===== src/rtl/traffic_phase_controller_if.sv =====
// rtl/traffic_phase_controller_if.sv - board-side signal bundle for the traffic phase controller
//
// Purpose: groups the raw sensor inputs and the light/status outputs of the
// intersection sequencer into one bundle.
// Signals:
//   ped_btn_in   raw async pedestrian button, active high
//   side_car_in  raw async side-street car sensor, level, active high
//   main_light   {red, yellow, green} for the main street, one-hot
//   side_light   {red, yellow, green} for the side street, one-hot
//   walk         pedestrian walk lamp
//   ped_pending  latched pedestrian request waiting
//   state_o      current state encoding
// Modports: master drives the raw inputs, slave is the controller.

interface traffic_phase_controller_if;
    logic       ped_btn_in;
    logic       side_car_in;
    logic [2:0] main_light;
    logic [2:0] side_light;
    logic       walk;
    logic       ped_pending;
    logic [2:0] state_o;

    modport master (
        output ped_btn_in,
        output side_car_in,
        input  main_light,
        input  side_light,
        input  walk,
        input  ped_pending,
        input  state_o
    );

    modport slave (
        input  ped_btn_in,
        input  side_car_in,
        output main_light,
        output side_light,
        output walk,
        output ped_pending,
        output state_o
    );
endinterface


===== src/rtl/traffic_phase_controller.sv =====
// rtl/traffic_phase_controller.sv - two-road intersection phase sequencer with pedestrian crossing
//
// Purpose: synchronizes the raw pedestrian button and side-street car sensor,
// latches pedestrian requests, times each phase in prescaled ticks and
// arbitrates between pedestrian and side-street service.
// Ports:
//   clk    system clock, rising edge
//   rst_n  asynchronous active-low reset
//   io     slave side of traffic_phase_controller_if (raw inputs in,
//          lights / walk / ped_pending / state_o out)

module traffic_phase_controller #(
    parameter int SYNC_STAGES = 2,
    parameter int TICK_DIV    = 100_000_000,
    parameter int GREEN_MIN   = 10,
    parameter int GREEN_MAX   = 30,
    parameter int YELLOW      = 3,
    parameter int ALL_RED     = 1,
    parameter int WALK        = 8
) (
    input  logic                          clk,
    input  logic                          rst_n,
    traffic_phase_controller_if.slave     io
);

    typedef enum logic [2:0] {
        MAIN_G   = 3'd0,
        MAIN_Y   = 3'd1,
        RED1     = 3'd2,
        PED_WALK = 3'd3,
        SIDE_G   = 3'd4,
        SIDE_Y   = 3'd5,
        RED2     = 3'd6
    } state_t;

    localparam int PW = (TICK_DIV > 2) ? $clog2(TICK_DIV) : 1;
    localparam int TW = 16;

    localparam logic [PW-1:0] P_LAST   = PW'(TICK_DIV - 1);
    localparam logic [TW-1:0] T_GMIN   = TW'(GREEN_MIN);
    localparam logic [TW-1:0] T_GMAX   = TW'(GREEN_MAX);
    localparam logic [TW-1:0] T_YELLOW = TW'(YELLOW);
    localparam logic [TW-1:0] T_ALLRED = TW'(ALL_RED);
    localparam logic [TW-1:0] T_WALK   = TW'(WALK);

    localparam logic [2:0] LIGHT_R = 3'b100;
    localparam logic [2:0] LIGHT_Y = 3'b010;
    localparam logic [2:0] LIGHT_G = 3'b001;

    logic [SYNC_STAGES-1:0] ped_sync;
    logic [SYNC_STAGES-1:0] side_sync;
    logic                   ped_d;
    logic                   ped_s;
    logic                   ped_rise;
    logic                   side_req;

    logic [PW-1:0] presc_q;
    logic [TW-1:0] timer_q;
    logic [TW-1:0] timer_inc;
    logic          tick;
    logic          leave;
    logic          ped_pending_q;

    state_t state_q;
    state_t state_d;

    // Synchronizer chains; bit 0 samples the raw pin.
    always_ff @(posedge clk or negedge rst_n) begin
        if (!rst_n) begin
            ped_sync  <= '0;
            side_sync <= '0;
            ped_d     <= 1'b0;
        end else begin
            ped_sync  <= {ped_sync[SYNC_STAGES-2:0], io.ped_btn_in};
            side_sync <= {side_sync[SYNC_STAGES-2:0], io.side_car_in};
            ped_d     <= ped_s;
        end
    end

    assign ped_s    = ped_sync[SYNC_STAGES-1];
    assign side_req = side_sync[SYNC_STAGES-1];
    assign ped_rise = ped_s & ~ped_d;

    assign tick = (presc_q == P_LAST);
    // Saturate so an indefinitely held MAIN_G never wraps below GREEN_MIN.
    assign timer_inc = (timer_q == '1) ? timer_q : timer_q + 1'b1;
    // Every transition changes state, so a state change marks a state entry.
    assign leave = (state_d != state_q);

    always_ff @(posedge clk or negedge rst_n) begin
        if (!rst_n) begin
            state_q <= RED2;
            presc_q <= '0;
            timer_q <= '0;
        end else begin
            state_q <= state_d;
            if (leave) begin
                presc_q <= '0;
                timer_q <= '0;
            end else if (tick) begin
                presc_q <= '0;
                timer_q <= timer_inc;
            end else begin
                presc_q <= presc_q + 1'b1;
            end
        end
    end

    // Clear on PED_WALK entry beats a simultaneous set; presses during the
    // walk phase are already being served and are dropped.
    always_ff @(posedge clk or negedge rst_n) begin
        if (!rst_n) begin
            ped_pending_q <= 1'b0;
        end else if (state_d == PED_WALK && state_q != PED_WALK) begin
            ped_pending_q <= 1'b0;
        end else if (ped_rise && state_q != PED_WALK) begin
            ped_pending_q <= 1'b1;
        end
    end

    // Exit conditions are only looked at on tick, against the timer value
    // that tick would produce.
    always_comb begin
        state_d = state_q;
        if (tick) begin
            case (state_q)
                MAIN_G: begin
                    if (timer_inc >= T_GMIN && (ped_pending_q || side_req))
                        state_d = MAIN_Y;
                end
                MAIN_Y: begin
                    if (timer_inc >= T_YELLOW)
                        state_d = RED1;
                end
                RED1: begin
                    if (timer_inc >= T_ALLRED) begin
                        if (ped_pending_q)
                            state_d = PED_WALK;
                        else if (side_req)
                            state_d = SIDE_G;
                        else
                            state_d = MAIN_G;
                    end
                end
                PED_WALK: begin
                    if (timer_inc >= T_WALK)
                        state_d = side_req ? SIDE_G : RED2;
                end
                SIDE_G: begin
                    if ((timer_inc >= T_GMIN && (!side_req || ped_pending_q)) ||
                        timer_inc >= T_GMAX)
                        state_d = SIDE_Y;
                end
                SIDE_Y: begin
                    if (timer_inc >= T_YELLOW)
                        state_d = RED2;
                end
                RED2: begin
                    if (timer_inc >= T_ALLRED)
                        state_d = MAIN_G;
                end
                default: state_d = RED2;
            endcase
        end
    end

    // Lights decode straight from the state register so reset reaches the
    // lamps without a clock.
    always_comb begin
        io.main_light = LIGHT_R;
        io.side_light = LIGHT_R;
        io.walk       = 1'b0;
        case (state_q)
            MAIN_G:   io.main_light = LIGHT_G;
            MAIN_Y:   io.main_light = LIGHT_Y;
            SIDE_G:   io.side_light = LIGHT_G;
            SIDE_Y:   io.side_light = LIGHT_Y;
            PED_WALK: io.walk       = 1'b1;
            default:  ;
        endcase
    end

    assign io.ped_pending = ped_pending_q;
    assign io.state_o     = state_q;

endmodule


===== src/flat_wrapper.sv =====
// flat-port wrapper written by rule: the top's interface ports become plain ports
module traffic_phase_controller_flat 
#(
    parameter int SYNC_STAGES = 2,
    parameter int TICK_DIV    = 100_000_000,
    parameter int GREEN_MIN   = 10,
    parameter int GREEN_MAX   = 30,
    parameter int YELLOW      = 3,
    parameter int ALL_RED     = 1,
    parameter int WALK        = 8
)
  (clk, rst_n, io_ped_btn_in, io_side_car_in, io_main_light, io_side_light, io_walk, io_ped_pending, io_state_o);
  traffic_phase_controller_if io_i ();
  input  logic clk;
  input  logic rst_n;
  input wire logic [$bits(io_i.ped_btn_in)-1:0] io_ped_btn_in;
  input wire logic [$bits(io_i.side_car_in)-1:0] io_side_car_in;
  output wire logic [$bits(io_i.main_light)-1:0] io_main_light;
  output wire logic [$bits(io_i.side_light)-1:0] io_side_light;
  output wire logic [$bits(io_i.walk)-1:0] io_walk;
  output wire logic [$bits(io_i.ped_pending)-1:0] io_ped_pending;
  output wire logic [$bits(io_i.state_o)-1:0] io_state_o;
  assign io_i.ped_btn_in = io_ped_btn_in;
  assign io_i.side_car_in = io_side_car_in;
  assign io_main_light = io_i.main_light;
  assign io_side_light = io_i.side_light;
  assign io_walk = io_i.walk;
  assign io_ped_pending = io_i.ped_pending;
  assign io_state_o = io_i.state_o;
  traffic_phase_controller #(.SYNC_STAGES(SYNC_STAGES), .TICK_DIV(TICK_DIV), .GREEN_MIN(GREEN_MIN), .GREEN_MAX(GREEN_MAX), .YELLOW(YELLOW), .ALL_RED(ALL_RED), .WALK(WALK)) u_core (.clk(clk), .rst_n(rst_n), .io(io_i));
endmodule

===== config.mk =====
export PLATFORM = asap7
export DESIGN_NAME = traffic_phase_controller_flat
export DESIGN_NICKNAME = d
export VERILOG_FILES = /design/src/rtl/traffic_phase_controller_if.sv /design/src/rtl/traffic_phase_controller.sv /design/src/flat_wrapper.sv
export SDC_FILE = /design/constraint.sdc
export NUM_CORES = 1
export LEC_CHECK = 0
export ABC_AREA = 1
export BUFFER_PORTS_ARGS = -buffer_cell BUFx2_ASAP7_75t_R
export CORE_AREA = 1 1 10.6 10.8
export CORNER = WC
export CTS_BUF_LIST = BUFx4_ASAP7_75t_R BUFx8_ASAP7_75t_R
export CTS_CLUSTER_DIAMETER = 20
export DETAILED_ROUTE_END_ITERATION = 16
export DIE_AREA = 0 0 11.6 11.8
export GPL_TIMING_DRIVEN = 0
export PLACE_DENSITY = 0.86
export REMOVE_ABC_BUFFERS = 1
export SETUP_SLACK_MARGIN = 40.0
export SLEW_MARGIN = 20
export SYNTH_ARGS = -nofsm -noshare
export SYNTH_HDL_FRONTEND = slang
export SYNTH_SLANG_ARGS = --single-unit

===== constraint.sdc =====
# times in ps, capacitances in fF
create_clock -name clk -period 1920 [get_ports clk]
set_clock_uncertainty 10 [all_clocks]
set_input_delay 288 -clock clk [delete_from_list [all_inputs] [get_ports clk]]
set_output_delay 288 -clock clk [all_outputs]
set_load 0.5 [all_outputs]

==> flow_summary.ini, run 1 <==
[run_status]
status = completed

[clocking]
path_clk_slew_ps = 40
cts_max_level = 2
cts_tree = done
hold_buffers = 0
clkSinkCount = 52
clockBufferDepth = 2
cts_buffers = 5
clock_latency_ps = 84
root_buffer = BUFx4
cts_resized = 0
post-cts-setup-buffers = 0

[timing]
finalCritPeriodShare_pct = 38.7
finalSetupViolations = 0
fin_crit_ps = 743
worst_slew_margin_rel_pct = 50.7
holdWs_ps = 57.8
tightestPinTransition_ps = 158
worst_slack_ps = 1177
finalHoldViolCount = 0
finalMaxSlewViolations = 0
tns_ps = 0
rsz0062_at_grt = false
fmax_ghz = 1.35

[logic_synthesis]
synth-seq-cells = 52
synth_area_um2 = 51.4
seq_area_frac_synth_pct = 38.4
synth-main-ff-cell = DFFASRHQNx1
avgSynthCellArea_um2 = 0.136
synth-simple-area-share_pct = 33.2
yosysUniqueCellTypes = 35
synthArstFlopShare_pct = 100
synth-compound-area-share_pct = 15.8
synth_xor_area_share_pct = 5.31
ys_warn_count = 1
synth_comb_area_leader = simple AND/OR/NAND/NOR gates
synth_fa_ha_area_share_pct = 0
synth_cells = 378

[routing]
wl_per_cell_um = 1.48
ant_nets = 0
drt-vias-per-instance = 6.28
num_vias = 3232
drc_errors = 0
drt_iter0_drc = 73
dr.pass1.iters = 2
wl_um = 763
m3_length_um = 402
wl_m2_um = 281
dr_wl_m4_um = 68

[critical_path]
cp.arrival_ps = 782
cp_data_required_time_ps = 1959
crit_type = reg2reg
worst_setup_path_start_kind = flop
cp-end-kind = flop
rrSetupSlack_ps = 1177
path_max_fanout = 16

[finish]
layout_common_cells = 53 x INVx1, 53 x NOR2x1, 52 x DFFASRHQNx1, 52 x TIEHIx1, 40 x NAND2x1
postLayoutCoreUtil_pct = 60.9
nets = 448
instances_no_fill = 515
fill_cells = 438
antenna_cells = 0
syn_to_final_growth_pct = 10.2
drive_gt1_share_pct = 18.1
stdcell_area_um2 = 56.6

[pwr]
power_density_mw_per_mm2 = 497
total_power_mw = 0.0282
leakagePower_nw = 642
vdd_drop_max_uv = 241

[place]
numPortBuffers = 14
globalplace.congestion = 0.540
dp_cells = 509
place_area_um2 = 56.0
pre_cts_ws_ps = 1179
hpwl_um = 599

[grt]
grt_max_degree = 24
grt_pass1_wl_um = 1320
grt_usage_pct = 7.20
overflow = 0
grt_pass1_vias = 3014

[die]
placementRows = 36
die_h_um = 11.8
num_io_pins = 15
fp.dieArea_um2 = 137
initial_core_util_pct = 55.3
core-area_um2 = 92.9
die_w_um = 11.6

[worst_hold_path]
hp-class = reg2reg

[flow_run]
maxCapViolCount = 0
## cell families after synthesis
group           count (synthesis)
compound gates                 76
xor+xnor                       17
buf+inv                        63
other cells                     1
flops                          52
simple gates                  169
## layout make-up
cell class	instances	area [µm²]	share of cell area, %
multi-input combinational	262	27.9	49.3
sequential	52	19.7	34.8
inverter	55	2.43	4.30
tie	52	2.27	4.02
tap	72	2.10	3.71
timing repair buffer	16	1.62	2.86
clock buffer	5	0.510	0.901
clock inverter	1	0.0729	0.129
## cells in the mapped netlist (3+ instances only)
cell         instances  area share, %
INVx1               53            4.5
NOR2x1              53            9.0
DFFASRHQNx1         52             38
NAND2x1             40            6.8
OAI21x1             26            5.9
AO21x1              24            4.1
AND3x1              21            3.6
XOR2x2              16            5.0
OA21x2              12            2.4
AND2x2              10            1.7
AOI21x1             10            2.3
NAND3x1              9            2.8
NOR2x2               7            2.0
OR3x1                6            1.0
NAND2x2              5            1.4
AND4x1               4           0.79
AND5x1               3           0.68
AOI22x1              3           0.85
NOR3x1               3           0.94
## worst paths after layout
| kind | start | end | cells past startpoint |
|---|---|---|---|
| worst max-delay path | u_core.timer_q[1] | u_core.timer_q[13] | 15 |
| worst min-delay path | u_core.ped_sync[0] | u_core.ped_sync[1] | 1 |
| worst max register to register | u_core.timer_q[1] | u_core.timer_q[13] | 15 |
| worst min register to register | u_core.ped_sync[0] | u_core.ped_sync[1] | 1 |
| max in group asynchronous | rst_n | u_core.presc_q[8] | 3 |
| min in group asynchronous | rst_n | u_core.io.state_o[0] | 1 |
## flip-flops by register name (all words and copies together), names as in the netlist
signal                 flops
u_core.presc_q            27
u_core.timer_q            16
u_core.io.state_o          3
u_core.ped_sync            2
u_core.side_sync           2
u_core.io.ped_pending      1
u_core.ped_d               1
## critical path: stages (launching register included)
cell,delay (ps)
DFFASRHQNx1,115
NOR2x2,48
NAND2x2,48
NOR2x2,39
NAND2x2,70
INVx1,34
AOI21x1,31
NAND3x1,34
NOR2x2,46
NAND3x2,22
NAND2x1,26
NOR2x1,22
AND2x2,35
AOI21x1,26
NAND2x2,63
OAI21x1,33
## where the power goes
part	internal (mW)	switching (mW)	total [mW]
Sequential	0.0148	0.0000397	0.0149
Clock	0.00389	0.00727	0.0112
Combinational	0.000356	0.00117	0.00206
Total	0.0190	0.00848	0.0282
## metal layers
metal	GRT usage (%)	share of wire, %	vias up
M1	-	-	1291
M3	15.7	53	147
M4	1.37	8.9	8
M5	1.50	1.3	0
M6	0	0	0
M2	16.5	37	1786
M7	0	0	-
No activity file was read; power rests on OpenSTA's default activity.
==> inputs of run 2 (changes only) <==
--- a/config.mk
+++ b/config.mk
@@ -5,16 +5,16 @@
 export SDC_FILE = /design/constraint.sdc
 export NUM_CORES = 1
 export LEC_CHECK = 0
-export ABC_AREA = 1
+export ABC_AREA = 0
 export BUFFER_PORTS_ARGS = -buffer_cell BUFx2_ASAP7_75t_R
-export CORE_AREA = 1 1 10.6 10.8
+export CORE_AREA = 1 1 10.2 10.4
 export CORNER = WC
 export CTS_BUF_LIST = BUFx4_ASAP7_75t_R BUFx8_ASAP7_75t_R
 export CTS_CLUSTER_DIAMETER = 20
 export DETAILED_ROUTE_END_ITERATION = 16
-export DIE_AREA = 0 0 11.6 11.8
+export DIE_AREA = 0 0 11.2 11.4
 export GPL_TIMING_DRIVEN = 0
-export PLACE_DENSITY = 0.86
+export PLACE_DENSITY = 0.88
 export REMOVE_ABC_BUFFERS = 1
 export SETUP_SLACK_MARGIN = 40.0
 export SLEW_MARGIN = 20
==> constraint.sdc (replaced) <==
# times in ps, capacitances in fF
create_clock -name clk -period 635 [get_ports clk]
set_clock_uncertainty 10 [all_clocks]
set_input_delay 95.25 -clock clk [delete_from_list [all_inputs] [get_ports clk]]
set_output_delay 95.25 -clock clk [all_outputs]
set_load 0.5 [all_outputs]
==> run 2 against run 1 <==
The flow now finishes with violations (negative setup slack); flip-flop and latch count did not move; total power grew to 3.3 times the previous value; maximum frequency grew 8.6%; final area decreased by 1.1%; routed wire length is 18% higher; largest power group unchanged.
==> flow_summary.ini, run 2 <==
[timing]
finalSetupViolations = 17
rsz0062_at_grt = true
worst_slew_margin_rel_pct = 51.3
finalCritPeriodShare_pct = 108
finalMaxSlewViolations = 0
fmax_ghz = 1.46
finalHoldViolCount = 0
fin_crit_ps = 684
worst_slack_ps = -48.7
tightestPinTransition_ps = 156

[routing]
drt-vias-per-instance = 6.91
dr.pass1.iters = 4
wl_m2_um = 291
num_vias = 3425
wl_per_cell_um = 1.82
drc_errors = 0
wl_um = 902
m3_length_um = 503
dr_wl_m4_um = 80
drt_iter0_drc = 109
ant_nets = 0

[critical_path]
cp-end-kind = flop
cp_top_family = simple AND/OR/NAND/NOR gates
cp_cell_sequence = OR5x2 -> OR5x1 -> XNOR2x1 -> OR4x1 -> OR3x1 -> AND3x1 -> AO221x2 -> OA211x2 -> OA21x2
worst_setup_path_start_kind = flop
slowest_delay_ps = 103
crit_type = reg2reg
crit_buf_inv = 0
path_max_fanout = 5
cp.arrival_ps = 760
critPathSlowestCell = DFFASRHQNx1
rrSetupSlack_ps = -49
cp_data_required_time_ps = 712

[place]
dp_cells = 443
globalplace.congestion = 0.577
hpwl_um = 576
numPortBuffers = 14
place_area_um2 = 51.3

[logic_synthesis]
synth_largest_area_cell = DFFASRHQNx1
seq_area_frac_synth_pct = 42.3
avgSynthCellArea_um2 = 0.145
synth-seq-cells = 52
synth_most_common_cell = DFFASRHQNx1
synth-main-ff-cell = DFFASRHQNx1
synthArstFlopShare_pct = 100
synth_area_um2 = 46.6
ys_warn_count = 1
synth_common_cells = 52 x DFFASRHQNx1, 26 x INVx1, 25 x AND3x1
yosysUniqueCellTypes = 35
synth_cells = 322
synth_top_area_share_pct = 42.3
yosys-top-cells-area = DFFASRHQNx1 42%, AND3x1 4.7%, OAI21x1 4.5%

[finish]
largest_reg_flops = 27
drive_gt1_share_pct = 36.4
layout_common_cells = 52 x DFFASRHQNx1, 52 x TIEHIx1, 51 x BUFx2
nets = 431
syn_to_final_growth_pct = 20.0
stdcell_area_um2 = 56.0
largest-register = u_core.presc_q
antenna_cells = 0
instances_no_fill = 496

[grt]
grt_pass1_wl_um = 1490
grt_usage_pct = 8.79
grt_pass1_vias = 3245
grt_max_degree = 26
overflow = 0

[die]
core-area_um2 = 83.8
placementRows = 34
die_w_um = 11.2
die_h_um = 11.4
initial_core_util_pct = 55.7
num_io_pins = 15
fp.dieArea_um2 = 128

[clocking]
clockBufferDepth = 2
cts_buffers = 5
clkSinkCount = 52
cts_max_level = 2
clock_latency_ps = 89
cts_tree = done
path_clk_slew_ps = 51
root_buffer = BUFx4

[run_status]
violations = negative setup slack
status = finished with violations

[flow_run]
maxCapViolCount = 0

[pwr]
vdd_drop_max_uv = 926
power_density_mw_per_mm2 = 1670
leakagePower_nw = 704

[worst_hold_path]
hp-class = in2async
run 2: changes by cell type in the layout (fill, tap and decap cells not counted), sizes merged, moves of 9 or more:
cell   delta
BUF      +48
NOR2     -44
NAND2    -27
INV      -26
AO21     -20
OR3      +17
OR4      +15
OA211    +14
NAND3     -9
run 2: power by group:
group          total, mW  switching (mW)  internal [mW]  leakage [nW]
sequential        0.0449        0.000192         0.0446           102
clock             0.0435          0.0289         0.0146          15.3
combinational    0.00534         0.00359        0.00117           587
run 2: final timing paths:
check	startpoint	to	depth (start not counted)
max in group asynchronous	rst_n	u_core.presc_q[8]	4
hold reg to reg	u_core.side_sync[0]	u_core.side_sync[1]	1
setup / recovery	u_core.timer_q[1]	u_core.timer_q[5]	9
min in group clk	io_ped_btn_in	u_core.ped_sync[0]	2
hold / removal	rst_n	u_core.timer_q[3]	2
setup reg to reg	u_core.timer_q[1]	u_core.timer_q[5]	9
run 2: final cells by class:
| cell class | count | area [µm²] |
|---|---|---|
| sequential | 52 | 19.7 |
| tie | 52 | 2.27 |
| clock buffer | 5 | 0.510 |
| timing repair buffer | 64 | 5.58 |
| multi-input combinational | 225 | 24.3 |
| fill | 348 | 27.8 |
| tap | 68 | 1.98 |
| clock inverter | 3 | 0.379 |
| timing repair inverter | 1 | 0.0583 |
| inverter | 26 | 1.18 |
run 2: timing repair:
item / in CTS / in global routing
pin swaps: 23 / 11
setup buffers: 33 / 7
hold buffers: 3 / 0
endpoints found under the setup margin: 27 / 23
gates cloned: 2 / 0
endpoints found under the hold margin: 12 / 0
gates resized for setup: 11 / 2
run 2: stage by stage:
step           power (mW)  setup slack (ps)  util [%]  hold WS, ps  setup TNS (ps)
5_1_grt            0.0964             -59.0      66.8         6.54            -777
6_report           0.0937             -48.7      66.8         7.84            -587
4_1_cts            0.0935             -44.3      66.1         6.40            -495
2_1_floorplan      0.0488              -152         -         42.4           -2460
3_5_place_dp       0.0513              -211      61.3         57.7           -3759
3_3_place_gp       0.0504              -210      59.9         57.9           -3676
run 2: routing by layer:
layer  GRT usage [%]  share of wire (%)  vias to the layer above
M4              1.52                8.9                       35
M6                 0                  0                        0
M2              18.9                 32                     1879
M7                 0                  0                        -
M1                 -                  -                     1280
M3              19.5                 56                      231
M5              2.61                3.0                        0
run 2: cells by family after synthesis:
logic type	count (synthesis)	synth area share, %
AOI/OAI and AO/OA	66	17.1
xor gates and xnor gates	18	6.22
buffers and inverters	45	6.16
DFF	52	42.3
other	1	0.0938
and+or+nand+nor	140	28.2
==> inputs of run 3 (changes only) <==
--- a/config.mk
+++ b/config.mk
@@ -15,7 +15,6 @@
 export DIE_AREA = 0 0 11.2 11.4
 export GPL_TIMING_DRIVEN = 0
 export PLACE_DENSITY = 0.88
-export REMOVE_ABC_BUFFERS = 1
 export SETUP_SLACK_MARGIN = 40.0
 export SLEW_MARGIN = 20
 export SYNTH_ARGS = -nofsm -noshare
==> run 3 against run 2 <==
The flow still finishes with violations (negative setup slack); flip-flop and latch count unchanged; critical path depth increased by 4; utilization increased by 1.3 points; critical endpoint is now u_core.timer_q[12]; sequential share of layout area decreased by 0.68 points; worst hold slack improved by 5.6 ps.
==> flow_summary.ini, run 3 (synthesis results as in run 2) <==
[run_status]
status = finished with violations
violations = negative setup slack

[timing]
finalCritPeriodShare_pct = 117
finalHoldViolCount = 0
rsz0062_at_grt = true
fmax_ghz = 1.35
worst_slack_ps = -107
tightestPinTransition_ps = 110
worst_slew_margin_rel_pct = 65.6
fin_crit_ps = 742
holdWs_ps = 13.5
finalMaxSlewViolations = 0
finalSetupViolations = 18
tns_ps = -1452

[critical_path]
path_max_fanout = 8
cp_data_required_time_ps = 712
cp.arrival_ps = 819
worst_setup_path_start_kind = flop
cp-end-kind = flop
rrSetupSlack_ps = -107
crit_type = reg2reg

[finish]
largest_reg_flops = 27
postLayoutCoreUtil_pct = 68.2
largest-register = u_core.presc_q
syn_to_final_growth_pct = 22.4
antenna_cells = 0
layout_common_cells = 58 x BUFx2, 52 x DFFASRHQNx1, 52 x TIEHIx1
layout_commonest_cell = BUFx2
instances_no_fill = 508
nets = 443
drive_gt1_share_pct = 38.2
stdcell_area_um2 = 57.1

[clocking]
clock_latency_ps = 86
cts_max_level = 2
cts_tree = done
path_clk_slew_ps = 46
root_buffer = BUFx4
clkSinkCount = 52
clockBufferDepth = 2
cts_buffers = 5

[die]
die_h_um = 11.4
placementRows = 34
initial_core_util_pct = 55.7
die_w_um = 11.2
num_io_pins = 15
fp.dieArea_um2 = 128
core-area_um2 = 83.8

[grt]
overflow = 0
grtUsagem3_pct = 19.2
grt_pass1_wl_um = 1430
grt_max_degree = 24
grt.busiest_layer = M3
grt_usage_pct = 8.42
use_m4_pct = 1.68
grt_pass1_vias = 3152
grt_use_m2_pct = 18.2

[place]
hpwl_um = 624
place_area_um2 = 52.4
dp_cells = 457
pre_cts_ws_ps = -131
numPortBuffers = 14
globalplace.congestion = 0.585

[routing]
drt-vias-per-instance = 6.78
dr.pass1.iters = 3
drt_iter0_drc = 59
num_vias = 3445
ant_nets = 0
drc_errors = 0
wl_per_cell_um = 1.78
wl_um = 902

[pwr]
leakagePower_nw = 742
total_power_mw = 0.0919
power_density_mw_per_mm2 = 1610
vdd_drop_max_uv = 719

[worst_hold_path]
hp-class = in2async

[flow_run]
maxCapViolCount = 0
run 3: changes by cell type in the layout (fill, tap and decap cells not counted), sizes merged:
cell | previous run | this run
BUF | 69 | 84
INV | 30 | 28
AO221 | 2 | 1
run 3: what timing repair did:
item,CTS,global route
resized for setup,9,9
hold buffers,3,0
gates cloned,0,0
endpoints found under the hold margin,15,0
setup buffers,29,11
endpoints found under the setup margin,29,29
pin swaps,18,23
run 3: final cells by class:
cell class | count | area (µm²)
Inverter | 26 | 1.18
Sequential cell | 52 | 19.7
Timing Repair Buffer | 59 | 5.06
Clock inverter | 2 | 0.175
Tie cell | 52 | 2.27
Fill cell | 407 | 26.7
Multi-Input combinational cell | 224 | 24.2
Clock buffer | 6 | 0.685
Tap cell | 68 | 1.98
Buffer | 19 | 1.82
run 3: final timing paths:
path / from / end / cells after the start
hold reg to reg: u_core.side_sync[0] / u_core.side_sync[1] / 1
min in group clk: io_side_car_in / u_core.side_sync[0] / 2
setup / recovery: u_core.timer_q[4] / u_core.timer_q[12] / 13
hold / removal: rst_n / u_core.timer_q[3] / 2
setup reg to reg: u_core.timer_q[4] / u_core.timer_q[12] / 13
max in group asynchronous: rst_n / u_core.io.state_o[1] / 4
run 3: where the power goes:
group	internal (mW)	switching, mW
combinational	0.00115	0.00357
sequential	0.0446	0.000188
clock	0.0167	0.0249
run 3: per-layer routing:
layer  vias to the layer above  routed length (µm)  share of wire (%)
M5                           0                  12                1.3
M2                        1923                 292                 32
M3                         207                 514                 57
M6                           0                   0                  0
M4                          16                  81                9.0
M7                           -                   0                  0
M1                        1299                   -                  -
run 3: critical path: stages, from the launching register on:
cell         delay, ps
DFFASRHQNx1        102
BUFx6f              34
OR5x1               72
BUFx3               37
OR5x1               84
XNOR2x1             44
OR4x1               75
OR3x1               54
AND3x1              27
AO221x1             47
BUFx6f              34
AND2x4              34
OA211x2             59
BUFx6f              27
